File: config.mk
export PLATFORM = ihp-sg13g2
export DESIGN_NAME = rv32i_ram_arbiter
export DESIGN_NICKNAME = d
export VERILOG_FILES = /design/src/rtl/rv32i_ram_arbiter.sv
export SDC_FILE = /design/constraint.sdc
export NUM_CORES = 1
export LEC_CHECK = 0
export ABC_AREA = 0
export ABC_CLOCK_PERIOD_IN_PS = 1400
export BUFFER_PORTS_ARGS = -buffer_cell sg13g2_buf_2
export CAP_MARGIN = 25
export CORE_ASPECT_RATIO = 0.5
export CORE_UTILIZATION = 55
export CTS_BUF_LIST = sg13g2_buf_4 sg13g2_buf_8
export DETAILED_ROUTE_END_ITERATION = 12
export HOLD_SLACK_MARGIN = 0.02
export MAX_ROUTING_LAYER = Metal4
export PLACE_DENSITY = 0.95
export REMOVE_ABC_BUFFERS = 1
export SLEW_MARGIN = 10
export SYNTH_ARGS = -nofsm -noshare
export SYNTH_HDL_FRONTEND = slang
export SYNTH_SLANG_ARGS = --single-unit
File: constraint.sdc
create_clock -name clk -period 1.4 [get_ports clk]
set_input_delay 0 -clock clk [delete_from_list [all_inputs] [get_ports clk]]
set_output_delay 0 -clock clk [all_outputs]
set_load 0.005 [all_outputs]
File: src/rtl/rv32i_ram_arbiter.sv
// rv32i_ram_arbiter: shares one single-port RAM between instruction fetch (I) and load/store (D)
//
// Each access runs as IDLE -> ISSUE -> WAIT (RAM_LATENCY cycles) -> RESP -> IDLE.
// Every output comes straight from a register. req->ack latency is RAM_LATENCY+2 cycles.
// A new access can start at most once every RAM_LATENCY+3 cycles.
//
// Build option: define MEM_ARB_RR_EN for round-robin arbitration between I and D.
// If it is left undefined, D always wins over I.
//
// Ports
//   clk, rst_n                     clock, asynchronous active-low reset
//   if_req/if_addr                 fetch request; held by the requester until if_ack
//   if_ack/if_rdata                one-cycle done pulse and the fetched word
//   d_req/d_we/d_addr/d_wdata      load/store request; held by the requester until d_ack
//   d_ack/d_rdata                  one-cycle done pulse and the load data
//   ram_address/ram_we/ram_wdata   RAM command; ram_rdata returns RAM_LATENCY cycles after issue
//   busy                           high whenever the FSM is outside IDLE
module rv32i_ram_arbiter #(
  parameter int DATA_WIDTH  = 32,
  parameter int RAM_WIDTH   = 31,
  parameter int RAM_LATENCY = 1
) (
  input  logic                  clk,
  input  logic                  rst_n,
  input  logic                  if_req,
  input  logic [RAM_WIDTH-1:0]  if_addr,
  output logic                  if_ack,
  output logic [DATA_WIDTH-1:0] if_rdata,
  input  logic                  d_req,
  input  logic                  d_we,
  input  logic [RAM_WIDTH-1:0]  d_addr,
  input  logic [DATA_WIDTH-1:0] d_wdata,
  output logic                  d_ack,
  output logic [DATA_WIDTH-1:0] d_rdata,
  output logic [RAM_WIDTH-1:0]  ram_address,
  output logic                  ram_we,
  output logic [DATA_WIDTH-1:0] ram_wdata,
  input  logic [DATA_WIDTH-1:0] ram_rdata,
  output logic                  busy
);
  localparam logic [1:0] IDLE  = 2'd0;
  localparam logic [1:0] ISSUE = 2'd1;
  localparam logic [1:0] WAIT  = 2'd2;
  localparam logic [1:0] RESP  = 2'd3;
  localparam int CW = RAM_LATENCY > 1 ? $clog2(RAM_LATENCY) : 1;
  logic [1:0]    state;
  logic [CW-1:0] cnt;
  logic          gnt_d;
  logic          we_q;
  logic          pick_d;
`ifdef MEM_ARB_RR_EN
  // last_d records which requester won the previous grant. On a tie, the other requester wins.
  logic last_d;
  assign pick_d = (if_req && d_req) ? !last_d : d_req;
`else
  assign pick_d = d_req;
`endif
  always_ff @(posedge clk or negedge rst_n) begin
    if (!rst_n) begin
      state       <= IDLE;
      cnt         <= '0;
      gnt_d       <= 1'b0;
      we_q        <= 1'b0;
      if_ack      <= 1'b0;
      d_ack       <= 1'b0;
      if_rdata    <= '0;
      d_rdata     <= '0;
      ram_address <= '0;
      ram_we      <= 1'b0;
      ram_wdata   <= '0;
      busy        <= 1'b0;
`ifdef MEM_ARB_RR_EN
      last_d      <= 1'b0;
`endif
    end else begin
      case (state)
        IDLE: if (if_req || d_req) begin
          state       <= ISSUE;
          busy        <= 1'b1;
          gnt_d       <= pick_d;
          we_q        <= pick_d && d_we;
          ram_address <= pick_d ? d_addr : if_addr;
          ram_we      <= pick_d && d_we;
          ram_wdata   <= (pick_d && d_we) ? d_wdata : '0;
`ifdef MEM_ARB_RR_EN
          last_d      <= pick_d;
`endif
        end
        ISSUE: begin
          state  <= WAIT;
          ram_we <= 1'b0;
          cnt    <= '0;
        end
        WAIT: if (cnt == CW'(RAM_LATENCY - 1)) begin
          // Data captured on this edge reaches the requester together with its ack.
          state  <= RESP;
          if_ack <= !gnt_d;
          d_ack  <= gnt_d;
          if (!gnt_d) if_rdata <= ram_rdata;
          if (gnt_d && !we_q) d_rdata <= ram_rdata;
        end else begin
          cnt <= cnt + CW'(1);
        end
        default: begin
          state       <= IDLE;
          busy        <= 1'b0;
          if_ack      <= 1'b0;
          d_ack       <= 1'b0;
          ram_address <= '0;
          ram_wdata   <= '0;
        end
      endcase
    end
  end
  a_one_ack: assert property (@(posedge clk) disable iff (!rst_n) !(if_ack && d_ack));
  a_we_issue: assert property (@(posedge clk) disable iff (!rst_n) ram_we |-> state == ISSUE);
endmodule
==> results of run 1 <==
[cells in the final DEF (no fill, tap or decap)]
cell | netlist | layout
a22oi_1 | 1 | 1
or2_1 | 1 | 1
nor2_2 | 2 | 3
o21ai_1 | 35 | 35
dfrbpq_1 | 135 | 135
inv_1 | 34 | 41
nand3_1 | 33 | 33
nand2_2 | 1 | 1
mux2_1 | 127 | 127
a21oi_1 | 2 | 2
dlygate4sd3_1 | 0 | 123
nand2_1 | 2 | 2
nor2b_2 | 1 | 1
and2_1 | 32 | 32
xor2_1 | 1 | 1
nor3_2 | 1 | 1
buf_2 | 12 | 272
buf_1 | 2 | 47
buf_8 | 7 | 49
a21o_1 | 3 | 3
inv_2 | 1 | 1
buf_4 | 2 | 6
[flip-flops by register name (all words and copies together) (netlist names)]
signal and count:
d_rdata 32, if_ack 1, if_rdata 32, gnt_d 1, ram_wdata 32, we_q 1
busy 1, ram_we 1, d_ack 1, ram_address 31, state 2
[report_power, final]
group	total, mW	internal [mW]	switching [mW]
Combinational	4.82	2.63	2.19
Clock	3.98	2.57	1.41
Sequential	8.39	7.59	0.799
[area by class of cell]
cell class	instances	area, um2
flip-flops and latches	135	6610
clock buffers	49	1160
inverters	35	192
repair buffers	448	4900
multi-input cells	243	3390
fillers	573	3280
clock inverters	7	38.1
[per-stage QoR]
step	total power [mW]	worst slack [ns]
5_1_grt	17.8	-0.00708
6_report	17.2	0.0552
4_1_cts	16.5	0.185
2_1_floorplan	10.2	-0.355
3_5_place_dp	12.4	0.198
3_3_place_gp	12.2	0.257
[routing by layer]
layer	global-route usage (%)	vias up	share of wire (%)
Metal3	16.7	591	31
Metal4	3.89	0	17
Metal5	-	-	0
Metal2	41.8	2998	52
Metal1	-	2566	-
[how the worst min path moves through the flow]
stage	depth (start not counted)	end	from	slack, ns
after detailed placement	3	ram_wdata[17]	d_wdata[17]	0.17
after global routing	3	ram_address[14]	d_addr[14]	0.04
final	3	ram_address[14]	d_addr[14]	0.05
after global placement	3	ram_wdata[1]	d_wdata[1]	0.17
after CTS	3	ram_address[22]	d_addr[22]	0.02
after floorplan	0	busy	rst_n	0.1
[worst register-to-register path: cells and delay by family (launching register included)]
| kind | cells | stage delay (ns) |
|---|---|---|
| buf+inv | 2 | 0.37 |
| flops | 1 | 0.32 |
| simple gates | 1 | 0.31 |
| mux | 1 | 0.21 |
[logic make-up after synthesis]
group | after synthesis | synth area share [%]
AO/OA/AOI/OAI | 41 | 3.51
XOR/XNOR | 1 | 0.132
buffers and inverters | 68 | 8.79
flip-flops | 135 | 60.3
multiplexers | 127 | 21.0
AND/OR/NAND/NOR | 74 | 6.22
[repair_timing]
action	in CTS	in global routing
endpoints found under the hold margin	125	2
hold buffers	119	4
setup buffers	0	3
gates resized for setup	0	1
setup endpoints to repair	0	29
==> summary.md, run 1 <==
| Metric | Value |
|---|---|
| Outcome | `finished, violations left` |
| Failing checks | `max-fanout violations` |
| Nets | `~1000` |
| Hold Crit Class | `primary input to flop` |
| Max Root-Sink Buffers | `3` |
| TAP cells | `0` |
| Initial DRT Pass Iterations | `5` |
| Critical Path Sink Type | `flop` |
| P per Cell Area | `1060 nW/um2` |
| Inserted Diodes | `0` |
| Yosys cell types | `23` |
| Share of cells above drive strength 1 | `a little over a third` |
| IO Pins | `around 260` |
| Metal2 WL | `roughly 20000 um` |
| Maximum VDD drop | `just under 0.01 V` |
| Crit path launch type | `flop` |
| Core Util, Final | `83.2%` |
| Routed Antenna Nets | `0` |
| Syn Inst Count | `~450` |
| IO buf count | `261` |
| Rows | `26` |
| Iter 0 DRT Violations | `around 700` |
| CP startpoint | `state[1]` |
| Seq/Total Area, Yosys | `around 60%` |
| Final setup fails | `0` |
| Critical Path End | `if_rdata[23]` |
| Overall routing resource usage | `between 20% and 30%` |
| R2r startpoint | `state[1]` |
| Final wirelength | `roughly 38000 um` |
| FF-to-FF setup slack | `approximately 0.055 ns` |
| Yosys warns | `1` |
| Post-Place Cells | `735` |
| Synth-to-Final Area Change | `48.6%` |
| Metal4 wire len | `roughly 6300 um` |
| Final hold viol count | `0` |
| Final Cell Area | `roughly 16000 um2` |
| Setup tns final | `0 ns` |
| Initial Util | `56.0%` |
| Worst path max stage delay | `0.32 ns` |
| RR Endpoint | `if_rdata[23]` |
| GRT overflow | `0` |
| Predominant post-synthesis flop cell | `dfrbpq_1` |
| Initial antenna violation count | `0` |
| Vias per cell | `roughly 6.7` |
| Non-filler cells, final | `about 920` |
| Largest net degree at the start of global routing | `17` |
| CP bufs+invs | `2` |
| Max Cap Viol | `0` |
| Leak Pwr | `between 300 and 400 nW` |
| Post-Syn Area | `around 11000 um2` |
| WHS | `about 0.052 ns` |
| Crit path max fanout | `8` |
| Largest delay share family, worst path | `buffers and inverters` |
| Crit-path cells | `inv_2 -> nor3_2 -> buf_2 -> mux2_1` |
| Least-Margin Pin Slew | `approximately 0.33 ns` |
| Number of global-route vias before repair | `slightly below 6000` |
| Worst Reg2Reg Path Length in Cells | `4` |
| Placed Instance Area | `13100 um2` |
| Leading area contributor after synthesis | `dfrbpq_1` |
| Gpl congestion | `around 0.67` |
| CTS Sinks | `135` |
| Clock transition at path regs | `around 0.03 ns` |
| Max-fanout violation count | `1` |
| Final Skew | `0.0100 ns` |
| #FFs+latches synth | `roughly 140` |
| Tcrit/Tclk final | `a little over nine tenths` |
| Share of the synthesized area in the top cell type | `between 60% and 70%` |
| Critical path's slowest cell | `dfrbpq_1` |
| Most numerous cell in the Yosys netlist | `dfrbpq_1` |
| Num CTS Buffers | `49` |
| CTS tree | `built` |
| CP Data Arrival Time | `1.52 ns` |
| Commonest cells in the synthesized netlist | `135 x dfrbpq_1, 127 x mux2_1, 35 x o21ai_1` |
| Core Box Area | `~20000 um2` |
| Critical path type | `flop to flop` |
| Slew headroom | `87.0%` |
| DRC | `0` |
| Skew-Pair Late Insertion Delay | `about 0.30 ns` |
| Die width | `approximately 230 um` |
| Die area | `roughly 32000 um2` |
| Global-route wire length before repair | `50700 um` |
| Area contributors post-synth | `dfrbpq_1 60%, mux2_1 21%, buf_16 4.1%` |
| Max Slew Vio Count | `0` |
| Required time worst endpoint | `approximately 1.6 ns` |
| DIE HEIGHT | `approximately 130 um` |
| Crit path depth | `4` |
| Clock Root Buffer | `buf_8` |
| Final worst path period need | `around 1.3 ns` |
| Wire per inst | `41.4 um` |
| Syn Area/Cell | `approximately 25 um2` |
| Fmax achieved | `between 700 and 800 MHz` |
| Post-DP HPWL | `roughly 20000 um` |
| Routed wire length on Metal3 | `roughly 12000 um` |
| H-tree levels | `5` |
| DR vias | `a little over 6000` |
Power figures use the tool's default switching activity.
==> inputs of run 2 (changes only) <==
--- a/config.mk
+++ b/config.mk
@@ -6,7 +6,7 @@
 export NUM_CORES = 1
 export LEC_CHECK = 0
 export ABC_AREA = 0
-export ABC_CLOCK_PERIOD_IN_PS = 1400
+export ABC_CLOCK_PERIOD_IN_PS = 1600
 export BUFFER_PORTS_ARGS = -buffer_cell sg13g2_buf_2
 export CAP_MARGIN = 25
 export CORE_ASPECT_RATIO = 0.5
@@ -17,6 +17,7 @@
 export MAX_ROUTING_LAYER = Metal4
 export PLACE_DENSITY = 0.95
 export REMOVE_ABC_BUFFERS = 1
+export SKIP_LAST_GASP = 1
 export SLEW_MARGIN = 10
 export SYNTH_ARGS = -nofsm -noshare
 export SYNTH_HDL_FRONTEND = slang
==> constraint.sdc (replaced) <==
create_clock -name clk -period 1.6 [get_ports clk]
set_input_delay 0 -clock clk [delete_from_list [all_inputs] [get_ports clk]]
set_output_delay 0 -clock clk [all_outputs]
set_load 0.005 [all_outputs]
==> summary.md, run 2 (synthesis gave the netlist of run 1 again) <==
| Metric | Value |
|---|---|
| Outcome | `finished, violations left` |
| Failing checks | `max-fanout violations` |
| RSZ-0062 raised after global routing | `false` |
| Clock transition at path regs | `roughly 0.030 ns` |
| Max Root-Sink Buffers | `3` |
| Largest regs | `d_rdata: 32 flops, if_rdata: 32 flops, ram_wdata: 32 flops` |
| Pwr Total | `approximately 15 mW` |
| Max-fanout violation count | `1` |
| CP startpoint | `state[0]` |
| Max Slew Vio Count | `0` |
| Placed Instance Area | `13000 um2` |
| Critical path's slowest cell | `o21ai_1` |
| CP bufs+invs | `2` |
| Post-Place Cells | `738` |
| Max Cap Viol | `0` |
| Non-filler cells, final | `around 900` |
| DRC | `0` |
| Post-CTS setup buffer count | `0` |
| Number of global-route vias before repair | `just under 6000` |
| Post-DP HPWL | `approximately 20000 um` |
| Num CTS Buffers | `49` |
| CP Data Arrival Time | `1.69 ns` |
| Final worst path period need | `1.53 ns` |
| Vias per cell | `about 6.7` |
| Tcrit/Tclk final | `about 96%` |
| P per Cell Area | `922 nW/um2` |
| Die width | `between 200 and 250 um` |
| Final Skew | `0.00969 ns` |
| Core Util, Final | `about 83%` |
| Share of cells above drive strength 1 | `approximately a third` |
| Rows | `26` |
| Nets | `1045` |
| Global-route wire length before repair | `about 51000 um` |
| Cell mode on critical path | `o21ai_1` |
| DR vias | `approximately 6100` |
| GRT overflow | `0` |
| DIE HEIGHT | `135 um` |
| Hold Startpoint | `if_addr[22]` |
| Final setup fails | `0` |
| IO buf count | `about 260` |
| Maximum VDD drop | `roughly 0.011 V` |
| Slew headroom | `83.9%` |
| R2r startpoint | `state[0]` |
| Final hold viol count | `0` |
| Largest net degree at the start of global routing | `17` |
| Leak Pwr | `between 400 and 500 nW` |
| Core Box Area | `between 15000 and 20000 um2` |
| CTS Sinks | `~140` |
| Initial antenna violation count | `0` |
| IO Pins | `262` |
| Worst path max stage delay | `around 0.34 ns` |
| Skew-Pair Late Insertion Delay | `0.30 ns` |
| Final Cell Area | `about 16000 um2` |
| Commonest non-fill, non-tap cells in the layout | `268 x buf_2, 135 x dfrbpq_1, 127 x mux2_1, 125 x dlygate4sd3_1, 57 x buf_1` |
| Final wirelength | `~37000 um` |
| Clock Root Buffer | `buf_8` |
| Required time worst endpoint | `~1.8 ns` |
| Iter 0 DRT Violations | `roughly 830` |
| Wire per inst | `40.4 um` |
| Critical Path Sink Type | `flop` |
| Initial DRT Pass Iterations | `5` |
| Synth-to-Final Area Change | `48.4%` |
| Least-Margin Pin Slew | `0.404 ns` |
| Initial Util | `56.0%` |
| Inserted Diodes | `0` |
| CTS tree | `built` |
| Critical path type | `flop to flop` |
| Hold Crit Class | `primary input to flop` |
| Routed Antenna Nets | `0` |
| Crit-path cells | `or2_1 -> o21ai_1 -> buf_2 -> buf_1 -> o21ai_1` |
| TAP cells | `0` |
| Crit path max fanout | `8` |
| Crit path launch type | `flop` |
| H-tree levels | `5` |
| Gpl congestion | `roughly 0.65` |
| Die area | `roughly 32000 um2` |
| Overall routing resource usage | `approximately a fifth` |
| Fmax achieved | `around 650 MHz` |
| Largest delay share family, worst path | `compound AO/OA/AOI/OAI gates` |
| Commonest non-fill, non-tap cell in the layout | `buf_2` |
run 2: changes by cell type in the layout (fill, tap and decap cells not counted), sizes merged:
cell | previous run | this run
dlygate4sd3 | 123 | 125
run 2: path summary, 6_finish.rpt:
| check | to | slack, ns | depth (start not counted) |
|---|---|---|---|
| worst min-delay path | ram_address[22] | 0.03 | 3 |
| worst min register to register | ram_wdata[0] | 0.30 | 2 |
| worst max register to register | ram_wdata[3] | 0.07 | 5 |
| worst max-delay path | ram_wdata[3] | 0.07 | 5 |
| max in group asynchronous | ram_wdata[17] | 0.66 | 4 |
| min in group asynchronous | d_rdata[3] | 0.34 | 2 |
run 2: per-stage QoR:
step / worst slack (ns) / setup TNS (ns) / hold slack [ns]
global placement: 0.435 / 0 / 0.165
floorplan: -0.155 / -4.97 / 0.0970
finish: 0.0704 / 0 / 0.0314
detailed placement: 0.380 / 0 / 0.168
CTS: 0.0736 / 0 / 0.0203
global route: 0.0197 / 0 / 0.0322
run 2: what timing repair did:
action | in CTS | in global routing
endpoints found under the setup margin | 0 | 8
endpoints found under the hold margin | 128 | 1
hold buffers | 123 | 2
gates resized for setup | 0 | 1
run 2: layout make-up:
class                      count  area [um2]
inverter                      35         192
fill                         539        3310
sequential                   135        6610
clock inverter                 7        38.1
timing repair buffer         450        4890
multi-input combinational    243        3390
clock buffer                  49        1160
run 2: layer usage:
| layer | up-vias | routed length (um) | global-route usage [%] |
|---|---|---|---|
| Metal3 | 529 | 12100 | 16.5 |
| Metal1 | 2572 | - | - |
| Metal4 | 0 | 5030 | 2.88 |
| Metal2 | 3040 | 20100 | 43.1 |
| Metal5 | - | 0 | - |
run 2: worst min-delay path, cell delays in order:
cell	delay, ns
buf_2	0.05
mux2_1	0.11
mux2_1	0.10
run 2: report_power, final:
part	switching, mW	internal (mW)
sequential	0.686	6.64
clock	1.24	2.25
combinational	1.92	2.26
total	3.85	11.1
==> inputs of run 3 (changes only) <==
--- a/config.mk
+++ b/config.mk
@@ -15,7 +15,7 @@
 export DETAILED_ROUTE_END_ITERATION = 12
 export HOLD_SLACK_MARGIN = 0.02
 export MAX_ROUTING_LAYER = Metal4
-export PLACE_DENSITY = 0.95
+export PLACE_DENSITY = 0.9
 export REMOVE_ABC_BUFFERS = 1
 export SKIP_LAST_GASP = 1
 export SLEW_MARGIN = 10
==> constraint.sdc (replaced) <==
create_clock -name clk -period 1.6 [get_ports clk]
set_input_delay 0 -clock clk [delete_from_list [all_inputs] [get_ports clk]]
set_output_delay 0 -clock clk [all_outputs]
set_load 0.1 [all_outputs]
==> summary.md, run 3 (synthesis gave the netlist of run 1 again) <==
| Metric | Value |
|---|---|
| Commonest non-fill, non-tap cell in the layout | `buf_2` |
| Routed Antenna Nets | `0` |
| Leak Pwr | `399 nW` |
| Tcrit/Tclk final | `between 90% and 100%` |
| DRC | `0` |
| Max Slew Vio Count | `0` |
| DIE HEIGHT | `135 um` |
| P per Cell Area | `about 1200 nW/um2` |
| Required time worst endpoint | `around 1.8 ns` |
| Clock transition at path regs | `~0.030 ns` |
| Crit path max fanout | `8` |
| Slew headroom | `between 80% and 90%` |
| Final Cell Area | `approximately 16000 um2` |
| Post-CTS sizing | `0` |
| Synth-to-Final Area Change | `49.0%` |
| Overall routing resource usage | `around a fifth` |
| Max Root-Sink Buffers | `3` |
| Commonest non-fill, non-tap cells in the layout | `267 x buf_2, 135 x dfrbpq_1, 127 x mux2_1, 124 x dlygate4sd3_1, 57 x buf_1` |
| RSZ-0062 raised after global routing | `false` |
| Hold Crit Class | `primary input to flop` |
| Fmax achieved | `about 670 MHz` |
| WHS | `approximately 0.055 ns` |
| Routed wire length on Metal3 | `11500 um` |
| Gpl congestion | `about 0.67` |
| Metal2 WL | `between 15000 and 20000 um` |
| Inserted Diodes | `0` |
| Least-Margin Pin Slew | `between 0.4 and 0.5 ns` |
| Metal4 wire len | `about 3600 um` |
| Max-fanout violation count | `1` |
| Failing checks | `max-fanout violations` |
| Setup tns final | `0 ns` |
| Maximum VDD drop | `roughly 0.02 V` |
| CTS Sinks | `around 140` |
| CP Data Arrival Time | `roughly 1.6 ns` |
| Global-route wire length before repair | `47900 um` |
| Die area | `about 32000 um2` |
| Wire per inst | `37.1 um` |
| Crit path launch type | `flop` |
| Final Skew | `around 0.006 ns` |
| Largest net degree at the start of global routing | `17` |
| Final worst path period need | `1.49 ns` |
| Outcome | `finished, violations left` |
| CTS tree | `built` |
| Iter 0 DRT Violations | `between 600 and 700` |
| Core Util, Final | `between 80% and 90%` |
| Post-DP HPWL | `roughly 20000 um` |
| Final setup fails | `0` |
| Max Cap Viol | `0` |
| TAP cells | `0` |
| Initial Util | `a little under three fifths` |
| Final hold viol count | `0` |
| Rows | `26` |
| GRT overflow | `0` |
| Initial antenna violation count | `0` |
| H-tree levels | `5` |
| Share of cells above drive strength 1 | `35.5%` |
| Vias per cell | `around 6.3` |
| Clock Root Buffer | `buf_8` |
| Num CTS Buffers | `~50` |
| Nets | `roughly 1000` |
| Number of global-route vias before repair | `around 5900` |
| IO buf count | `around 260` |
| Placed Instance Area | `approximately 13000 um2` |
| Largest regs | `d_rdata: 32 flops, if_rdata: 32 flops, ram_wdata: 32 flops` |
| Initial DRT Pass Iterations | `4` |
| Critical Path Sink Type | `flop` |
| Final wirelength | `~34000 um` |
| Core Box Area | `just under 20000 um2` |
| DR vias | `just under 6000` |
| Skew-Pair Late Insertion Delay | `about 0.30 ns` |
| Critical path type | `flop to flop` |
| IO Pins | `between 200 and 300` |
| Die width | `235 um` |
[run 3: cell count changes in the layout (fill, tap and decap cells not counted)]
cell,before,now
buf_4,0,3
buf_8,49,51
buf_2,268,267
dlygate4sd3_1,125,124
[run 3: where the power goes]
group          internal, mW  switching (mW)
Sequential             6.64           0.655
Clock                  2.25            1.16
Combinational          2.37            6.57
Total                  11.3            8.39
[run 3: what timing repair did]
action	4_1_cts	5_1_grt
setup buffers	0	0
hold endpoints to repair	127	2
hold buffers	120	4
[run 3: per-stage QoR]
stage / std cells / power, mW / setup WS [ns]
after CTS: 918 / 19.3 / 0.314
final: 922 / 19.6 / 0.112
after global placement: 739 / 15.5 / 0.429
after detailed placement: 742 / 15.7 / 0.359
after floorplan: 413 / 13.7 / -0.155
after global routing: 922 / 20.2 / 0.0491
[run 3: layer usage]
layer   track usage (%)  part of all wire (%)
Metal4             2.15                    11
Metal2             39.0                    56
Metal5                -                     0
Metal3             16.3                    34
[run 3: layout make-up]
| class | instances | area, um2 |
|---|---|---|
| timing repair buffer | 453 | 4950 |
| multi-input combinational | 243 | 3390 |
| inverter | 35 | 192 |
| fill | 556 | 3240 |
| sequential | 135 | 6610 |
| clock inverter | 7 | 38.1 |
| clock buffer | 49 | 1160 |
[run 3: path summary, 6_finish.rpt]
path,start,endpoint,slack (ns),cells after the start
worst max register to register,state[1],ram_wdata[7],0.11,5
min in group asynchronous,rst_n,d_rdata[17],0.32,2
worst min-delay path,if_addr[21],ram_address[21],0.06,3
worst min register to register,ram_wdata[23],ram_wdata[23],0.30,2
worst max-delay path,state[1],ram_wdata[7],0.11,5
max in group asynchronous,rst_n,ram_address[15],0.63,4
[run 3: worst max-delay path, stage by stage (launching register included)]
cell	delay, ns
dfrbpq_1	0.28
nor2_1	0.41
buf_2	0.20
buf_1	0.19
nand3_1	0.16
o21ai_1	0.09
